`config.mk`:
```
export PLATFORM = ihp-sg13g2
export DESIGN_NAME = n_bit_csa_adder
export DESIGN_NICKNAME = d
export VERILOG_FILES = /design/src/rtl/csa_pkg.sv /design/src/rtl/csa_block.sv /design/src/rtl/n_bit_csa_adder.sv
export SDC_FILE = /design/constraint.sdc
export NUM_CORES = 1
export LEC_CHECK = 0
export ABC_AREA = 1
export BUFFER_PORTS_ARGS = -buffer_cell sg13g2_buf_2
export CAP_MARGIN = 0
export CORE_AREA = 18 18 81 84
export CTS_CLUSTER_DIAMETER = 60
export DETAILED_ROUTE_END_ITERATION = 10
export DIE_AREA = 0 0 99 102
export PLACE_DENSITY = 0.34
export SLEW_MARGIN = 20
export SYNTH_ARGS = -nofsm -noshare
export SYNTH_HDL_FRONTEND = slang
export SYNTH_HIERARCHICAL = 1
export SYNTH_SLANG_ARGS = --single-unit
```
`constraint.sdc`:
```
create_clock -name clk -period 0.8 [get_ports clk]
set_input_delay 0.16 -clock clk [delete_from_list [all_inputs] [get_ports clk]]
set_output_delay 0.16 -clock clk [all_outputs]
set_load 0.005 [all_outputs]
```
`src/rtl/csa_pkg.sv`:
```
// Shared constants and helpers for the carry-select adder.
// Holds the default operand/block widths and the block-count function.
package csa_pkg;

  localparam int DEF_IN_DATAWIDTH = 4;
  localparam int DEF_BLOCK_WIDTH  = 2;

  // Number of carry-select blocks; the last one is narrower when width is not a multiple.
  function automatic int csa_nblocks(input int width, input int block_width);
    return (width + block_width - 1) / block_width;
  endfunction

  // Blocks 0..floor(nblocks/2) form the early stage when the pipeline register is enabled.
  function automatic int csa_split_blocks(input int nblocks);
    return (nblocks / 2 + 1 > nblocks) ? nblocks : nblocks / 2 + 1;
  endfunction

endpackage

```
`src/rtl/csa_block.sv`:
```
// One carry-select block: two ripple adders (carry-in 0 and 1) and a 2:1 select on c_in.
// With DUAL=0 the block is a single ripple adder fed directly by c_in (used for block 0).
module csa_block #(
  parameter int W    = 2,
  parameter bit DUAL = 1'b1
) (
  input  logic [W-1:0] a,
  input  logic [W-1:0] b,
  input  logic         c_in,
  output logic [W-1:0] s,
  output logic         c_out
);

  // Returns {carry_out, sum}.
  function automatic logic [W:0] ripple(input logic [W-1:0] x,
                                        input logic [W-1:0] y,
                                        input logic         ci);
    logic [W:0] r;
    logic       c;
    c = ci;
    for (int i = 0; i < W; i++) begin
      r[i] = x[i] ^ y[i] ^ c;
      c    = (x[i] & y[i]) | (c & (x[i] ^ y[i]));
    end
    r[W] = c;
    return r;
  endfunction

  if (DUAL) begin : g_dual
    logic [W:0] r0;
    logic [W:0] r1;
    assign r0 = ripple(a, b, 1'b0);
    assign r1 = ripple(a, b, 1'b1);
    assign {c_out, s} = c_in ? r1 : r0;
  end else begin : g_single
    assign {c_out, s} = ripple(a, b, c_in);
  end

endmodule

```
`src/rtl/n_bit_csa_adder.sv`:
```
// Registered carry-select adder: sum = in1 + in2 + cin, MSB of sum is the carry-out.
// Define N_BIT_CSA_ADDER_PIPE_EN to add a mid-chain register (latency 2 instead of 1).
module n_bit_csa_adder
  import csa_pkg::*;
#(
  parameter int IN_DATAWIDTH  = DEF_IN_DATAWIDTH,
  parameter int OUT_DATAWIDTH = IN_DATAWIDTH + 1,
  parameter int BLOCK_WIDTH   = DEF_BLOCK_WIDTH
) (
  input  logic                     clk,
  input  logic                     rst_n,
  input  logic                     in_valid,
  input  logic [IN_DATAWIDTH-1:0]  in1,
  input  logic [IN_DATAWIDTH-1:0]  in2,
  input  logic                     cin,
  output logic [OUT_DATAWIDTH-1:0] sum,
  output logic                     out_valid
);

  localparam int NBLK = csa_nblocks(IN_DATAWIDTH, BLOCK_WIDTH);

  logic [NBLK:0]            carry;
  logic [IN_DATAWIDTH-1:0]  blk_s;
  logic [OUT_DATAWIDTH-1:0] res;
  logic                     res_v;

  assign carry[0] = cin;

`ifdef N_BIT_CSA_ADDER_PIPE_EN
  localparam int SPLIT = csa_split_blocks(NBLK);
  localparam int LOW_W = (SPLIT * BLOCK_WIDTH > IN_DATAWIDTH) ? IN_DATAWIDTH
                                                              : SPLIT * BLOCK_WIDTH;

  logic                    p_v;
  logic                    p_c;
  logic [LOW_W-1:0]        p_lo;
  logic [IN_DATAWIDTH-1:0] p_a;
  logic [IN_DATAWIDTH-1:0] p_b;

  // NOTE: flops use non-blocking (<=) so every register samples pre-edge values;
  // blocking (=) is reserved for combinational chaining such as the ripple function.
  always_ff @(posedge clk or negedge rst_n) begin
    if (!rst_n) begin
      p_v  <= 1'b0;
      p_c  <= 1'b0;
      p_lo <= '0;
      p_a  <= '0;
      p_b  <= '0;
    end else begin
      p_v <= in_valid;
      if (in_valid) begin
        p_lo <= blk_s[LOW_W-1:0];
        p_c  <= carry[SPLIT];
        p_a  <= in1;
        p_b  <= in2;
      end
    end
  end
`endif

  for (genvar k = 0; k < NBLK; k++) begin : g_blk
    localparam int LO = k * BLOCK_WIDTH;
    localparam int BW = (k == NBLK - 1) ? IN_DATAWIDTH - LO : BLOCK_WIDTH;

    logic [BW-1:0] a_k;
    logic [BW-1:0] b_k;
    logic          c_k;

`ifdef N_BIT_CSA_ADDER_PIPE_EN
    if (k >= SPLIT) begin : g_late
      assign a_k = p_a[LO +: BW];
      assign b_k = p_b[LO +: BW];
      if (k == SPLIT) begin : g_first
        assign c_k = p_c;
      end else begin : g_rest
        assign c_k = carry[k];
      end
    end else begin : g_early
      assign a_k = in1[LO +: BW];
      assign b_k = in2[LO +: BW];
      assign c_k = carry[k];
    end
`else
    assign a_k = in1[LO +: BW];
    assign b_k = in2[LO +: BW];
    assign c_k = carry[k];
`endif

    csa_block #(
      .W    (BW),
      .DUAL (k != 0)
    ) u_blk (
      .a     (a_k),
      .b     (b_k),
      .c_in  (c_k),
      .s     (blk_s[LO +: BW]),
      .c_out (carry[k+1])
    );
  end

`ifdef N_BIT_CSA_ADDER_PIPE_EN
  // When the early stage covers every block, the registered carry is the carry-out.
  if (SPLIT == NBLK) begin : g_res_full
    assign res = {p_c, p_lo};
  end else begin : g_res_split
    assign res = {carry[NBLK], blk_s[IN_DATAWIDTH-1:LOW_W], p_lo};
  end
  assign res_v = p_v;
`else
  assign res   = {carry[NBLK], blk_s};
  assign res_v = in_valid;
`endif

  always_ff @(posedge clk or negedge rst_n) begin
    if (!rst_n) begin
      sum       <= '0;
      out_valid <= 1'b0;
    end else begin
      out_valid <= res_v;
      if (res_v) sum <= res;
    end
  end

endmodule

```
### Word-level counts from Yosys, hierarchy flattened

Cells that the tools add are included.
W data, S select, Z words.

| storage, ports and cells | value |
|---|---|
| register bits | 6 |
| output and inout bits | 6 |
| word-level logic and storage cells | 25 |

| cells by class | value |
|---|---|
| muxes and demuxes | 1 |
| bitwise logic cells | 22 |

Operator list:

| kind | count |
|---|---|
| $and A1 B1 Y1 | 8 |
| $xor A1 B1 Y1 | 8 |
| $or A1 B1 Y1 | 5 |
| $mux W3 | 1 |
| $not A1 Y1 | 1 |

### Longest topological paths before layout

Gate-level depths: netlist (run 1).

| logic depth | value |
|---|---|
| depth in word-level cells | 6 |
| gate-level depth with buffers | 10 |

### Cells and area by module

The synthesis (run 1) kept the hierarchy.

Modules (own cells, without submodules):

| module | instances | cells an instance | area each (µm²) | seq. area each (µm²) |
|---|---|---|---|---|
| n_bit_csa_adder | 1 | 22 | 450.0 | 293.9 |
| csa_block | 2 | 17 | 139.7 | 0.0 |

### Worst setup path before layout (run 1)

OpenSTA, ideal clock, no wires.

| path | value |
|---|---|
| path kind | input to register |
| from | input port in2[1] |
| to | register sum[3] |
| arrival | 725 ps |
| required time | 684 ps |
| slack | -41 ps |
| stages | 9 |
| buffers on the path | 0 |
| cells stage by stage | xor2_1 nand2_1 nand2_1 inv_2 o21ai_1 nand2_1 nand2_1 nand2_1 nand2_2 |

| between the ends | value |
|---|---|
| cells in the longest elaborated chain, start to end | 4 |
| elaborated cells on any way between the ends | 5 |

RTL lines:

| what | line | RTL |
|---|---|---|
| start, declared | n_bit_csa_adder.sv:14 | `input logic [IN_DATAWIDTH-1:0] in2,` |
| $xor A1 B1 Y1 | csa_block.sv:23 | `c = (x[i] & y[i]) \| (c & (x[i] ^ y[i]));` |
| $and A1 B1 Y1 | csa_block.sv:23 |  |
| $or A1 B1 Y1 * | csa_block.sv:23 |  |
| net carry[1] | n_bit_csa_adder.sv:22 | `logic [NBLK:0] carry;` |
| $mux W3 * | csa_block.sv:34 | `assign {c_out, s} = c_in ? r1 : r0;` |
| net blk_s[3] | n_bit_csa_adder.sv:23 | `logic [IN_DATAWIDTH-1:0] blk_s;` |
| end signal, assigned | n_bit_csa_adder.sv:120 | `if (res_v) sum <= res;` |
| end, declared | n_bit_csa_adder.sv:16 | `output logic [OUT_DATAWIDTH-1:0] sum,` |

Mark *: on every way through the listed nets, which the timed path passes. The rest lies on a longest branch.
A chain may end at the register's enable or synchronous reset.

### Worst setup path in the final report (run 1)

| path | value |
|---|---|
| from | input port in1[0] |
| to | register sum[4] |

| between the ends | value |
|---|---|
| cells in the longest elaborated chain, start to end | 6 |
| elaborated cells on any way between the ends | 7 |

RTL lines:

| what | line | RTL |
|---|---|---|
| start, declared | n_bit_csa_adder.sv:13 | `input logic [IN_DATAWIDTH-1:0] in1,` |
| $xor A1 B1 Y1 | csa_block.sv:23 |  |
| $and A1 B1 Y1 | csa_block.sv:23 |  |
| $or A1 B1 Y1 * | csa_block.sv:23 |  |
| $and A1 B1 Y1 * | csa_block.sv:23 |  |
| $or A1 B1 Y1 * | csa_block.sv:23 |  |
| net carry[1] | n_bit_csa_adder.sv:22 |  |
| $mux W3 * | csa_block.sv:34 |  |
| net carry[2] | n_bit_csa_adder.sv:22 |  |

Marks and branches as above.

==> flow_summary.toml, run 1 <==
[run_status]
status = "completed"

[routing]
firstDrtPassIters = 4
metal3_length_um = 665
drt_iter0_markers = 4
viasPerCell = 4.39
drc = 0
ant_nets = 0
route.detailed.wl_per_inst_um = 15.9
drt-metal2-wl_um = 730
drt-total-wl_um = 1400
via_count = 386
routed-wl-metal4_um = 0

[global_routing]
grt_pass1_wl_um = 2350
antenna_found_initial = 0
grt.overflow.total = 0
grt_pass1_vias = 432
grtUsageTotal_pct = 2.11
grt_max_degree = 8

[critical_path]
r2r-start = "sum[4]"
path_max_fanout = 2
worstPathArrival_ps = 810
crit_path_start_kind = "primary input"
r2r_end = "sum[4]"
required_ps = 830
cp-end-kind = "flop"
worstSetupPathType = "in2reg"
rrSetupSlack_ps = 410
reg2reg_depth = 2

[logic_synthesis]
ys_seq_area_share_pct = 40.3
syn_nets = 68
synth_mux_area_share_pct = 0
yosys.area.top_type = "dfrbpq_1"
synth_area_um2 = 729
ys_ff_latch = 6
synthFlopType = "dfrbpq_1"
yosys.area.top_type_share_pct = 40.3
synthXorXnorAreaFrac_pct = 7.96
synthSimpleGateAreaFrac_pct = 38.8
synth-compound-area-share_pct = 4.98
avgSynthCellArea_um2 = 13.0
synthTopCellsByArea = "dfrbpq_1, nand2_1, nand2_2"
synth_most_common_cell = "nand2_1"
synth_comb_area_leader = "simple AND/OR/NAND/NOR gates"
ys_types = 12
synth_warnings = 5
synthTopCellsByCount = "nand2_1, nand2_2, dfrbpq_1, inv_1"
netlist_instances = 56

[cts]
clock_sinks = 6
cts_buffer_depth = 2
ctsHtreeMaxLevel = 1
cts-root-buf = "buf_2"
cts_buffers = 3
clkLatencyLatePin_ps = 140
hold_buffers = 0
cts_tree = "done"
clkSlewWorstSetupHoldPaths_ps = 40

[cells_and_area]
antenna_cells = 0
seqCellArea_um2 = 294
finalNonFillerCells = 88
drive_above_1_share_pct = 46.6
fillers = 290
fin_area_um2 = 1110
layout-area-overhead-vs-synth_pct = 52.5
fin_nets = 102
multi_input_area_um2 = 401

[timing]
drv_slew = 0
post-route-period-util_pct = 96.8
drv_fanout = 0
setup_violations = 0
fin_skew_ps = 0
fin_setup_tns_ps = 0
fmax_mhz = 1290
min_period_ps = 775
relSlewSlack_pct = 95.2
max_slew.worst_pin.slew_ps = 120
rsz0062_at_grt = "yes"
finalHoldViolations = 0
hold_ws_ps = 173

[floorplan]
die_w_um = 99
core.rowCount = 17
taps = 0
boundaryPins = 18
die-area_um2 = 10100
initial_core_util_pct = 18.2
die_h_um = 102
core_region_area_um2 = 4010

[power]
switchingPower_w = 0.000166
p_int_w = 0.000632
seqPwrFrac_pct = 58.0
p_leak_nw = 187
p_total_w = 0.000798
ir_worst_vdd_v = 0.00168
power.density_nw_per_um2 = 718
switching_share_pct = 20.8
clock_power_share_pct = 17.7
p_comb_share_pct = 24.3

[placement]
dp.cells = 83
io_buffers = 17
placedInstanceArea_um2 = 963
gp_congestion = 0.470
hpwl_um = 1160

[worst_hold_path]
hp-start = "in_valid"
min_path_type = "in2reg"
min_to = "out_valid"
hold_depth = 1

[flow_run]
drv_cap = 0
flip-flops by register name (all words and copies together) (netlist names):
signal and cells:
sum 5, out_valid 1
critical path: stages:
cell and delay (ps):
buf_16 50, nor2_2 30, o21ai_1 100, nand2_1 80, nand2_2 40, inv_2 30
o21ai_1 100, nand2_1 90, nand2_2 40, nand2_2 50, nand2_2 30
placed cells by master (no fill, tap or decap), drive strengths merged:
master | synthesis | routed
buf | 0 | 32
nand2 | 29 | 29
inv | 9 | 9
dfrbpq | 6 | 6
nor2 | 4 | 4
xnor2 | 2 | 2
o21ai | 2 | 2
xor2 | 2 | 2
a21oi | 2 | 2
stage by stage:
step / worst slack, ps / utilization, %
CTS: 0.440 / 26.6
floorplan: -28.9 / -
global placement: -161 / 24.0
global route: -57.5 / 27.7
detailed placement: -168 / 24.0
finish: 25.3 / 27.7
cell families (layout without fill, tap and decap cells):
kind of cell           Yosys count  after routing
AO/OA/AOI/OAI                    4              4
XOR/XNOR                         4              4
buffers and inverters            9             41
flip-flops                       6              6
AND/OR/NAND/NOR                 33             33
repair_timing:
item	4_1_cts	5_1_grt
setup buffers	1	1
pin swaps	3	7
resized for setup	5	5
endpoints found under the setup margin	2	3
metal layers:
metal   part of all wire, %  track usage (%)  vias to the layer above
Metal1                    -                -                      235
Metal2                   52             5.27                      151
Metal3                   48             3.34                        0
Metal4                    0                0                        0
Metal5                    0                0                        -
cell type report:
cell class	instances	share of cell area (%)
Multi-Input combinational cell	41	36.1
Sequential cell	6	26.4
Clock buffer	3	2.45
Timing Repair Buffer	29	29.5
Inverter	9	5.55
power by group through the flow:
stage / combinational, W / clock [W] / sequential (W)
final: 0.000194 / 0.000141 / 0.000463
after global routing: 0.000219 / 0.000157 / 0.000466
after global placement: 0.000169 / 0 / 0.000468
after CTS: 0.000188 / 0.000144 / 0.000463
after detailed placement: 0.000171 / 0 / 0.000467
after floorplan: 0.0000836 / 0 / 0.000469
worst max-delay path by stage:
| stage | to | startpoint | depth (start not counted) | slack (ps) |
|---|---|---|---|---|
| 2_1_floorplan | sum[3] | in1[1] | 9 | -30 |
| 3_3_place_gp | sum[3] | cin | 11 | -160 |
| 3_5_place_dp | sum[3] | cin | 11 | -170 |
| 4_1_cts | sum[4] | in2[0] | 11 | 0.4 |
| 5_1_grt | sum[4] | in1[0] | 11 | -60 |
| 6_report | sum[4] | in1[0] | 11 | 30 |
No activity file was read; power rests on OpenSTA's default activity.
==> inputs of run 2 (changes only) <==
==> constraint.sdc (replaced) <==
create_clock -name clk -period 0.8 [get_ports clk]
set_input_delay 0.08 -clock clk [delete_from_list [all_inputs] [get_ports clk]]
set_output_delay 0.08 -clock clk [all_outputs]
set_load 0.005 [all_outputs]
==> run 2 against run 1 <==
Non-clock buffer count shrank 2. Die area is the same. Hold slack lost 80 ps. Critical path depth is the same. Cell area shrank 6.0%. Register-to-register slack is essentially flat. Clock skew is the same. Cell count shrank 2.3%. Sequential cell count is the same. Routed wire length shrank 2.2%. Sequential share of layout area grew 1.7 points. Critical path type unchanged. Highest routed layer unchanged.
==> flow_summary.toml, run 2 (synthesis results as in run 1) <==
[power]
ir_worst_vdd_v = 0.00152
p_total_w = 0.000780
power.density_nw_per_um2 = 747
p_leak_nw = 190

[global_routing]
grt.overflow.total = 0
grtUsageTotal_pct = 1.92
antenna_found_initial = 0
grt_pass1_vias = 424
grt_pass1_wl_um = 2100
grt_max_degree = 8

[routing]
routed-wl-metal4_um = 0
firstDrtPassIters = 4
drt_iter0_markers = 6
drc = 0
viasPerCell = 4.48
metal3_length_um = 698
ant_nets = 0
route.detailed.wl_per_inst_um = 15.9
drt-metal2-wl_um = 667
drt-total-wl_um = 1370
via_count = 385

[cells_and_area]
layout_common_cells = "buf_2, nand2_1, nand2_2"
largest_reg_flops = 5
multi_input_area_um2 = 388
fin_nets = 100
layout_commonest_cell = "buf_2"
top_register = "sum"
fillers = 289
layout-area-overhead-vs-synth_pct = 43.3
antenna_cells = 0
seqCellArea_um2 = 294
utilization_pct = 26.1
drive_above_1_share_pct = 44.2
fin_area_um2 = 1050
top_regs = "sum (5), out_valid (1)"

[run_status]
status = "completed"

[worst_hold_path]
min_path_type = "in2reg"

[timing]
relSlewSlack_pct = 95.4
hold_ws_ps = 92.9
drv_fanout = 0
finalHoldViolations = 0
post-route-period-util_pct = 89.1
fin_setup_tns_ps = 0
min_period_ps = 713
fmax_mhz = 1400
setup_violations = 0
fin_skew_ps = 0
rsz0062_at_grt = "yes"
max_slew.worst_pin.slew_ps = 114
drv_slew = 0

[critical_path]
worstSetupPathType = "in2reg"
crit_path_start_kind = "primary input"
cp_slowest_stage_delay_ps = 110
cp_cell_sequence = "buf_2 > inv_2 > o21ai_1 > nand2_1 > nand2_2 > inv_2 > o21ai_1 > nand2_1 > nand2_2 > nand2_2 > nand2_2"
required_ps = 830
cp_common_cell = "nand2_2"
cp-end-kind = "flop"
worstPathArrival_ps = 740
path_max_fanout = 2
crit_slowest_cell = "o21ai_1"

[floorplan]
taps = 0
core.rowCount = 17
boundaryPins = 18
die_w_um = 99
initial_core_util_pct = 18.2
die-area_um2 = 10100
die_h_um = 102
core_region_area_um2 = 4010

[placement]
hpwl_um = 1150
gp_congestion = 0.470
placedInstanceArea_um2 = 956
io_buffers = 17

[cts]
cts_tree = "done"
ctsHtreeMaxLevel = 1
cts-root-buf = "buf_2"
cts_buffer_depth = 2
clkSlewWorstSetupHoldPaths_ps = 40
cts_buffers = 3
clock_sinks = 6
clkLatencyLatePin_ps = 140

[flow_run]
drv_cap = 0
run 2: worst paths after layout:
kind                               start   endpoint  slack (ps)  depth (start not counted)
max in group asynchronous          rst_n  out_valid         610                          1
worst max register to register    sum[3]     sum[3]         400                          2
min in group asynchronous          rst_n     sum[0]         170                          1
worst min-delay path            in_valid  out_valid          90                          1
worst min register to register    sum[0]     sum[0]         290                          2
worst max-delay path                 cin     sum[4]          90                         11
run 2: routing by layer:
layer	part of all wire (%)	track usage (%)
Metal5	0	0
Metal2	49	4.33
Metal3	51	3.42
Metal4	0	0
run 2: timing repair:
item	in CTS	in global routing
hold buffers	0	0
setup buffers	0	0
endpoints found under the setup margin	0	2
gates resized for setup	0	6
run 2: stage by stage:
step                instances  setup slack (ps)
finish                     86              87.3
global route               86             -1.53
CTS                        86              42.2
detailed placement         83              -105
global placement           83             -97.0
floorplan                  56              38.9
run 2: worst max-delay path: cells and delay by family:
kind	cells	cell delay [ps]
AO/OA/AOI/OAI	2	210
AND/OR/NAND/NOR	6	330
buffers and inverters	3	120
run 2: cell type report:
class                           instances  share of cell area [%]
Clock buffer                            3                    2.60
Timing Repair Buffer                   27                    26.6
Multi-Input combinational cell         41                    37.2
Inverter                                9                    5.56
Sequential cell                         6                    28.1
run 2: where the power goes:
group,switching (W),internal (W)
clock network,0.0000639,0.0000735
registers,0.0000147,0.000450
logic,0.0000806,0.0000976
total,0.000159,0.000621
==> inputs of run 3 (changes only) <==
Settings changed: ABC_AREA 1 to default, PLACE_DENSITY 0.34 to 0.3.
==> run 3 against run 2 <==
Sequential power grew 4.5%. Utilization is 3.8 points lower. Cell area is 15% lower. Hold slack worse by 9.7 ps. Non-clock buffer count is 3 lower. Cell count is 35% lower. Maximum frequency is 14% lower. Setup slack got worse by 120 ps. Synthesized area decreased by 19%. Combinational power hardly changed. The run now ends with setup timing unresolved.
==> flow_summary.toml, run 3 <==
[cts]
clkLatencyLatePin_ps = 140
cts_buffer_depth = 2
clock_sinks = 6
cts-root-buf = "buf_2"
cts_buffers = 3
cts_tree = "done"
hold_buffers = 0
clkSlewWorstSetupHoldPaths_ps = 40
ctsHtreeMaxLevel = 1

[critical_path]
path_max_fanout = 3
crit_path_start_kind = "primary input"
crit_slowest_cell = "o21ai_1"
r2r_end = "sum[1]"
required_ps = 830
worstPathArrival_ps = 860
r2r-start = "sum[1]"
cp-endpoint = "sum[3]"
cp_common_cell = "o21ai_1"
critical_path.startpoint = "in2[0]"
path_delay_family = "compound AO/OA/AOI/OAI gates"
worstSetupPathType = "in2reg"
cp_num_cells = 8
rrSetupSlack_ps = 400
cp-end-kind = "flop"
cp_slowest_stage_delay_ps = 140
critPathBufInv = 2
reg2reg_depth = 1
cp_cell_sequence = "buf_16 > a21o_1 > o21ai_1 > o21ai_1 > buf_2 > o21ai_1 > xnor2_1 > mux2_1"

[routing]
ant_nets = 0
viasPerCell = 4.88
drc = 0
firstDrtPassIters = 2
drt-total-wl_um = 1280
drt_iter0_markers = 6
via_count = 273
route.detailed.wl_per_inst_um = 22.9

[global_routing]
grt_max_degree = 7
grt.overflow.total = 0
antenna_found_initial = 0
grt_pass1_vias = 311
grt_pass1_wl_um = 1980
grtUsageTotal_pct = 1.93

[timing]
finalHoldViolations = 0
fin_ws_ps = -31.7
drv_fanout = 0
fmax_mhz = 1200
min_period_ps = 832
rsz0062_at_grt = "yes"
fin_skew_ps = 0
drv_slew = 0
hold_ws_ps = 83.2
relSlewSlack_pct = 94.0
max_slew.worst_pin.slew_ps = 151
setup_violations = 2
post-route-period-util_pct = 104

[floorplan]
die-area_um2 = 10100
taps = 0
core.rowCount = 17
boundaryPins = 18
core_region_area_um2 = 4010
die_h_um = 102
initial_core_util_pct = 14.8
die_w_um = 99

[logic_synthesis]
synthTopCellsByArea = "dfrbpq_1, mux2_1, xnor2_1"
syn_nets = 41
ys_types = 8
synth_warnings = 5
avgSynthCellArea_um2 = 20.4
ys_ff_latch = 6
yosys.area.top_type_share_pct = 49.7
synthTopCellsByCount = "dfrbpq_1, xnor2_1, mux2_1"
synthFlopType = "dfrbpq_1"
netlist_instances = 29
synth_area_um2 = 591
ys_seq_area_share_pct = 49.7
yosys.area.top_type = "dfrbpq_1"

[cells_and_area]
top_regs = "sum (5), out_valid (1)"
utilization_pct = 22.2
antenna_cells = 0
layout_commonest_cell = "buf_2"
layout_common_cells = "buf_2, xnor2_1, buf_1, dfrbpq_1, mux2_1"
layout-area-overhead-vs-synth_pct = 50.6
finalNonFillerCells = 56
fin_nets = 70
top_register = "sum"
drive_above_1_share_pct = 37.5
largest_reg_flops = 5

[placement]
place_ws_ps = -224
gp_congestion = 0.471
dp.cells = 53
io_buffers = 17

[power]
p_comb_share_pct = 21.7
p_leak_nw = 198
power.density_nw_per_um2 = 902
p_total_w = 0.000804
seqPwrFrac_pct = 60.3
clock_power_share_pct = 18.0
ir_worst_vdd_v = 0.00218
switching_share_pct = 18.3
p_int_w = 0.000657
switchingPower_w = 0.000147

[flow_run]
drv_cap = 0

[run_status]
violations = "setup timing"
status = "finished with violations"

[worst_hold_path]
hp-start = "in_valid"
min_path_type = "in2reg"
## run 3: cell count changes in the layout (fill, tap and decap cells not counted)
cell / previous run / this run
inv_4: 1 / 0
inv_2: 2 / 0
buf_8: 1 / 2
inv_1: 6 / 0
buf_1: 10 / 6
mux2_1: 0 / 5
xnor2_1: 2 / 6
nor2_2: 2 / 0
o21ai_1: 2 / 4
a21oi_1: 2 / 0
nand2_2: 13 / 0
a21o_1: 0 / 2
nand2_1: 16 / 2
## run 3: layout make-up
type	instances	area (um2)
fillers	296	3120
clock buffers	3	27.2
repair buffers	24	272
multi-input cells	23	298
flip-flops and latches	6	294
## run 3: metal layers
metal / routed length (um) / track usage [%] / up-vias
Metal3: 613 / 3.23 / 0
Metal5: 0 / 0 / -
Metal1: - / - / 158
Metal4: 0 / 0 / 0
Metal2: 668 / 4.61 / 115
## run 3: through the flow
| stage | TNS, ps | area, um2 |
|---|---|---|
| floorplan | -273 | 591 |
| global placement | -533 | 798 |
| detailed placement | -585 | 798 |
| CTS | -112 | 876 |
| global route | -306 | 891 |
| finish | -36.1 | 891 |
## run 3: how the worst min path moves through the flow
stage,to,cells after the start
after floorplan,out_valid,0
after CTS,out_valid,1
after global placement,out_valid,1
after detailed placement,out_valid,1
final,out_valid,1
after global routing,out_valid,1
## run 3: power by group through the flow
stage | registers [W] | logic [W] | clock network [W]
after floorplan | 0.000489 | 0.0000705 | 0
after global placement | 0.000492 | 0.000163 | 0
after detailed placement | 0.000491 | 0.000165 | 0
after CTS | 0.000487 | 0.000176 | 0.000145
after global routing | 0.000490 | 0.000194 | 0.000157
final | 0.000485 | 0.000175 | 0.000145
## run 3: what timing repair did
item,in CTS,in global routing
setup buffers,0,0
endpoints found under the hold margin,0,0
setup endpoints to repair,3,3
resized for setup,3,1
pin swaps,5,3
## run 3: cell families (layout without fill, tap and decap cells)
group | Yosys count | after routing | share of synthesized area (%)
AO/OA/AOI/OAI | 6 | 6 | 10.4
XOR/XNOR | 8 | 8 | 19.6
buffers and inverters | 0 | 27 | 0
flip-flops | 6 | 6 | 49.7
multiplexers | 5 | 5 | 15.3
AND/OR/NAND/NOR | 4 | 4 | 4.91
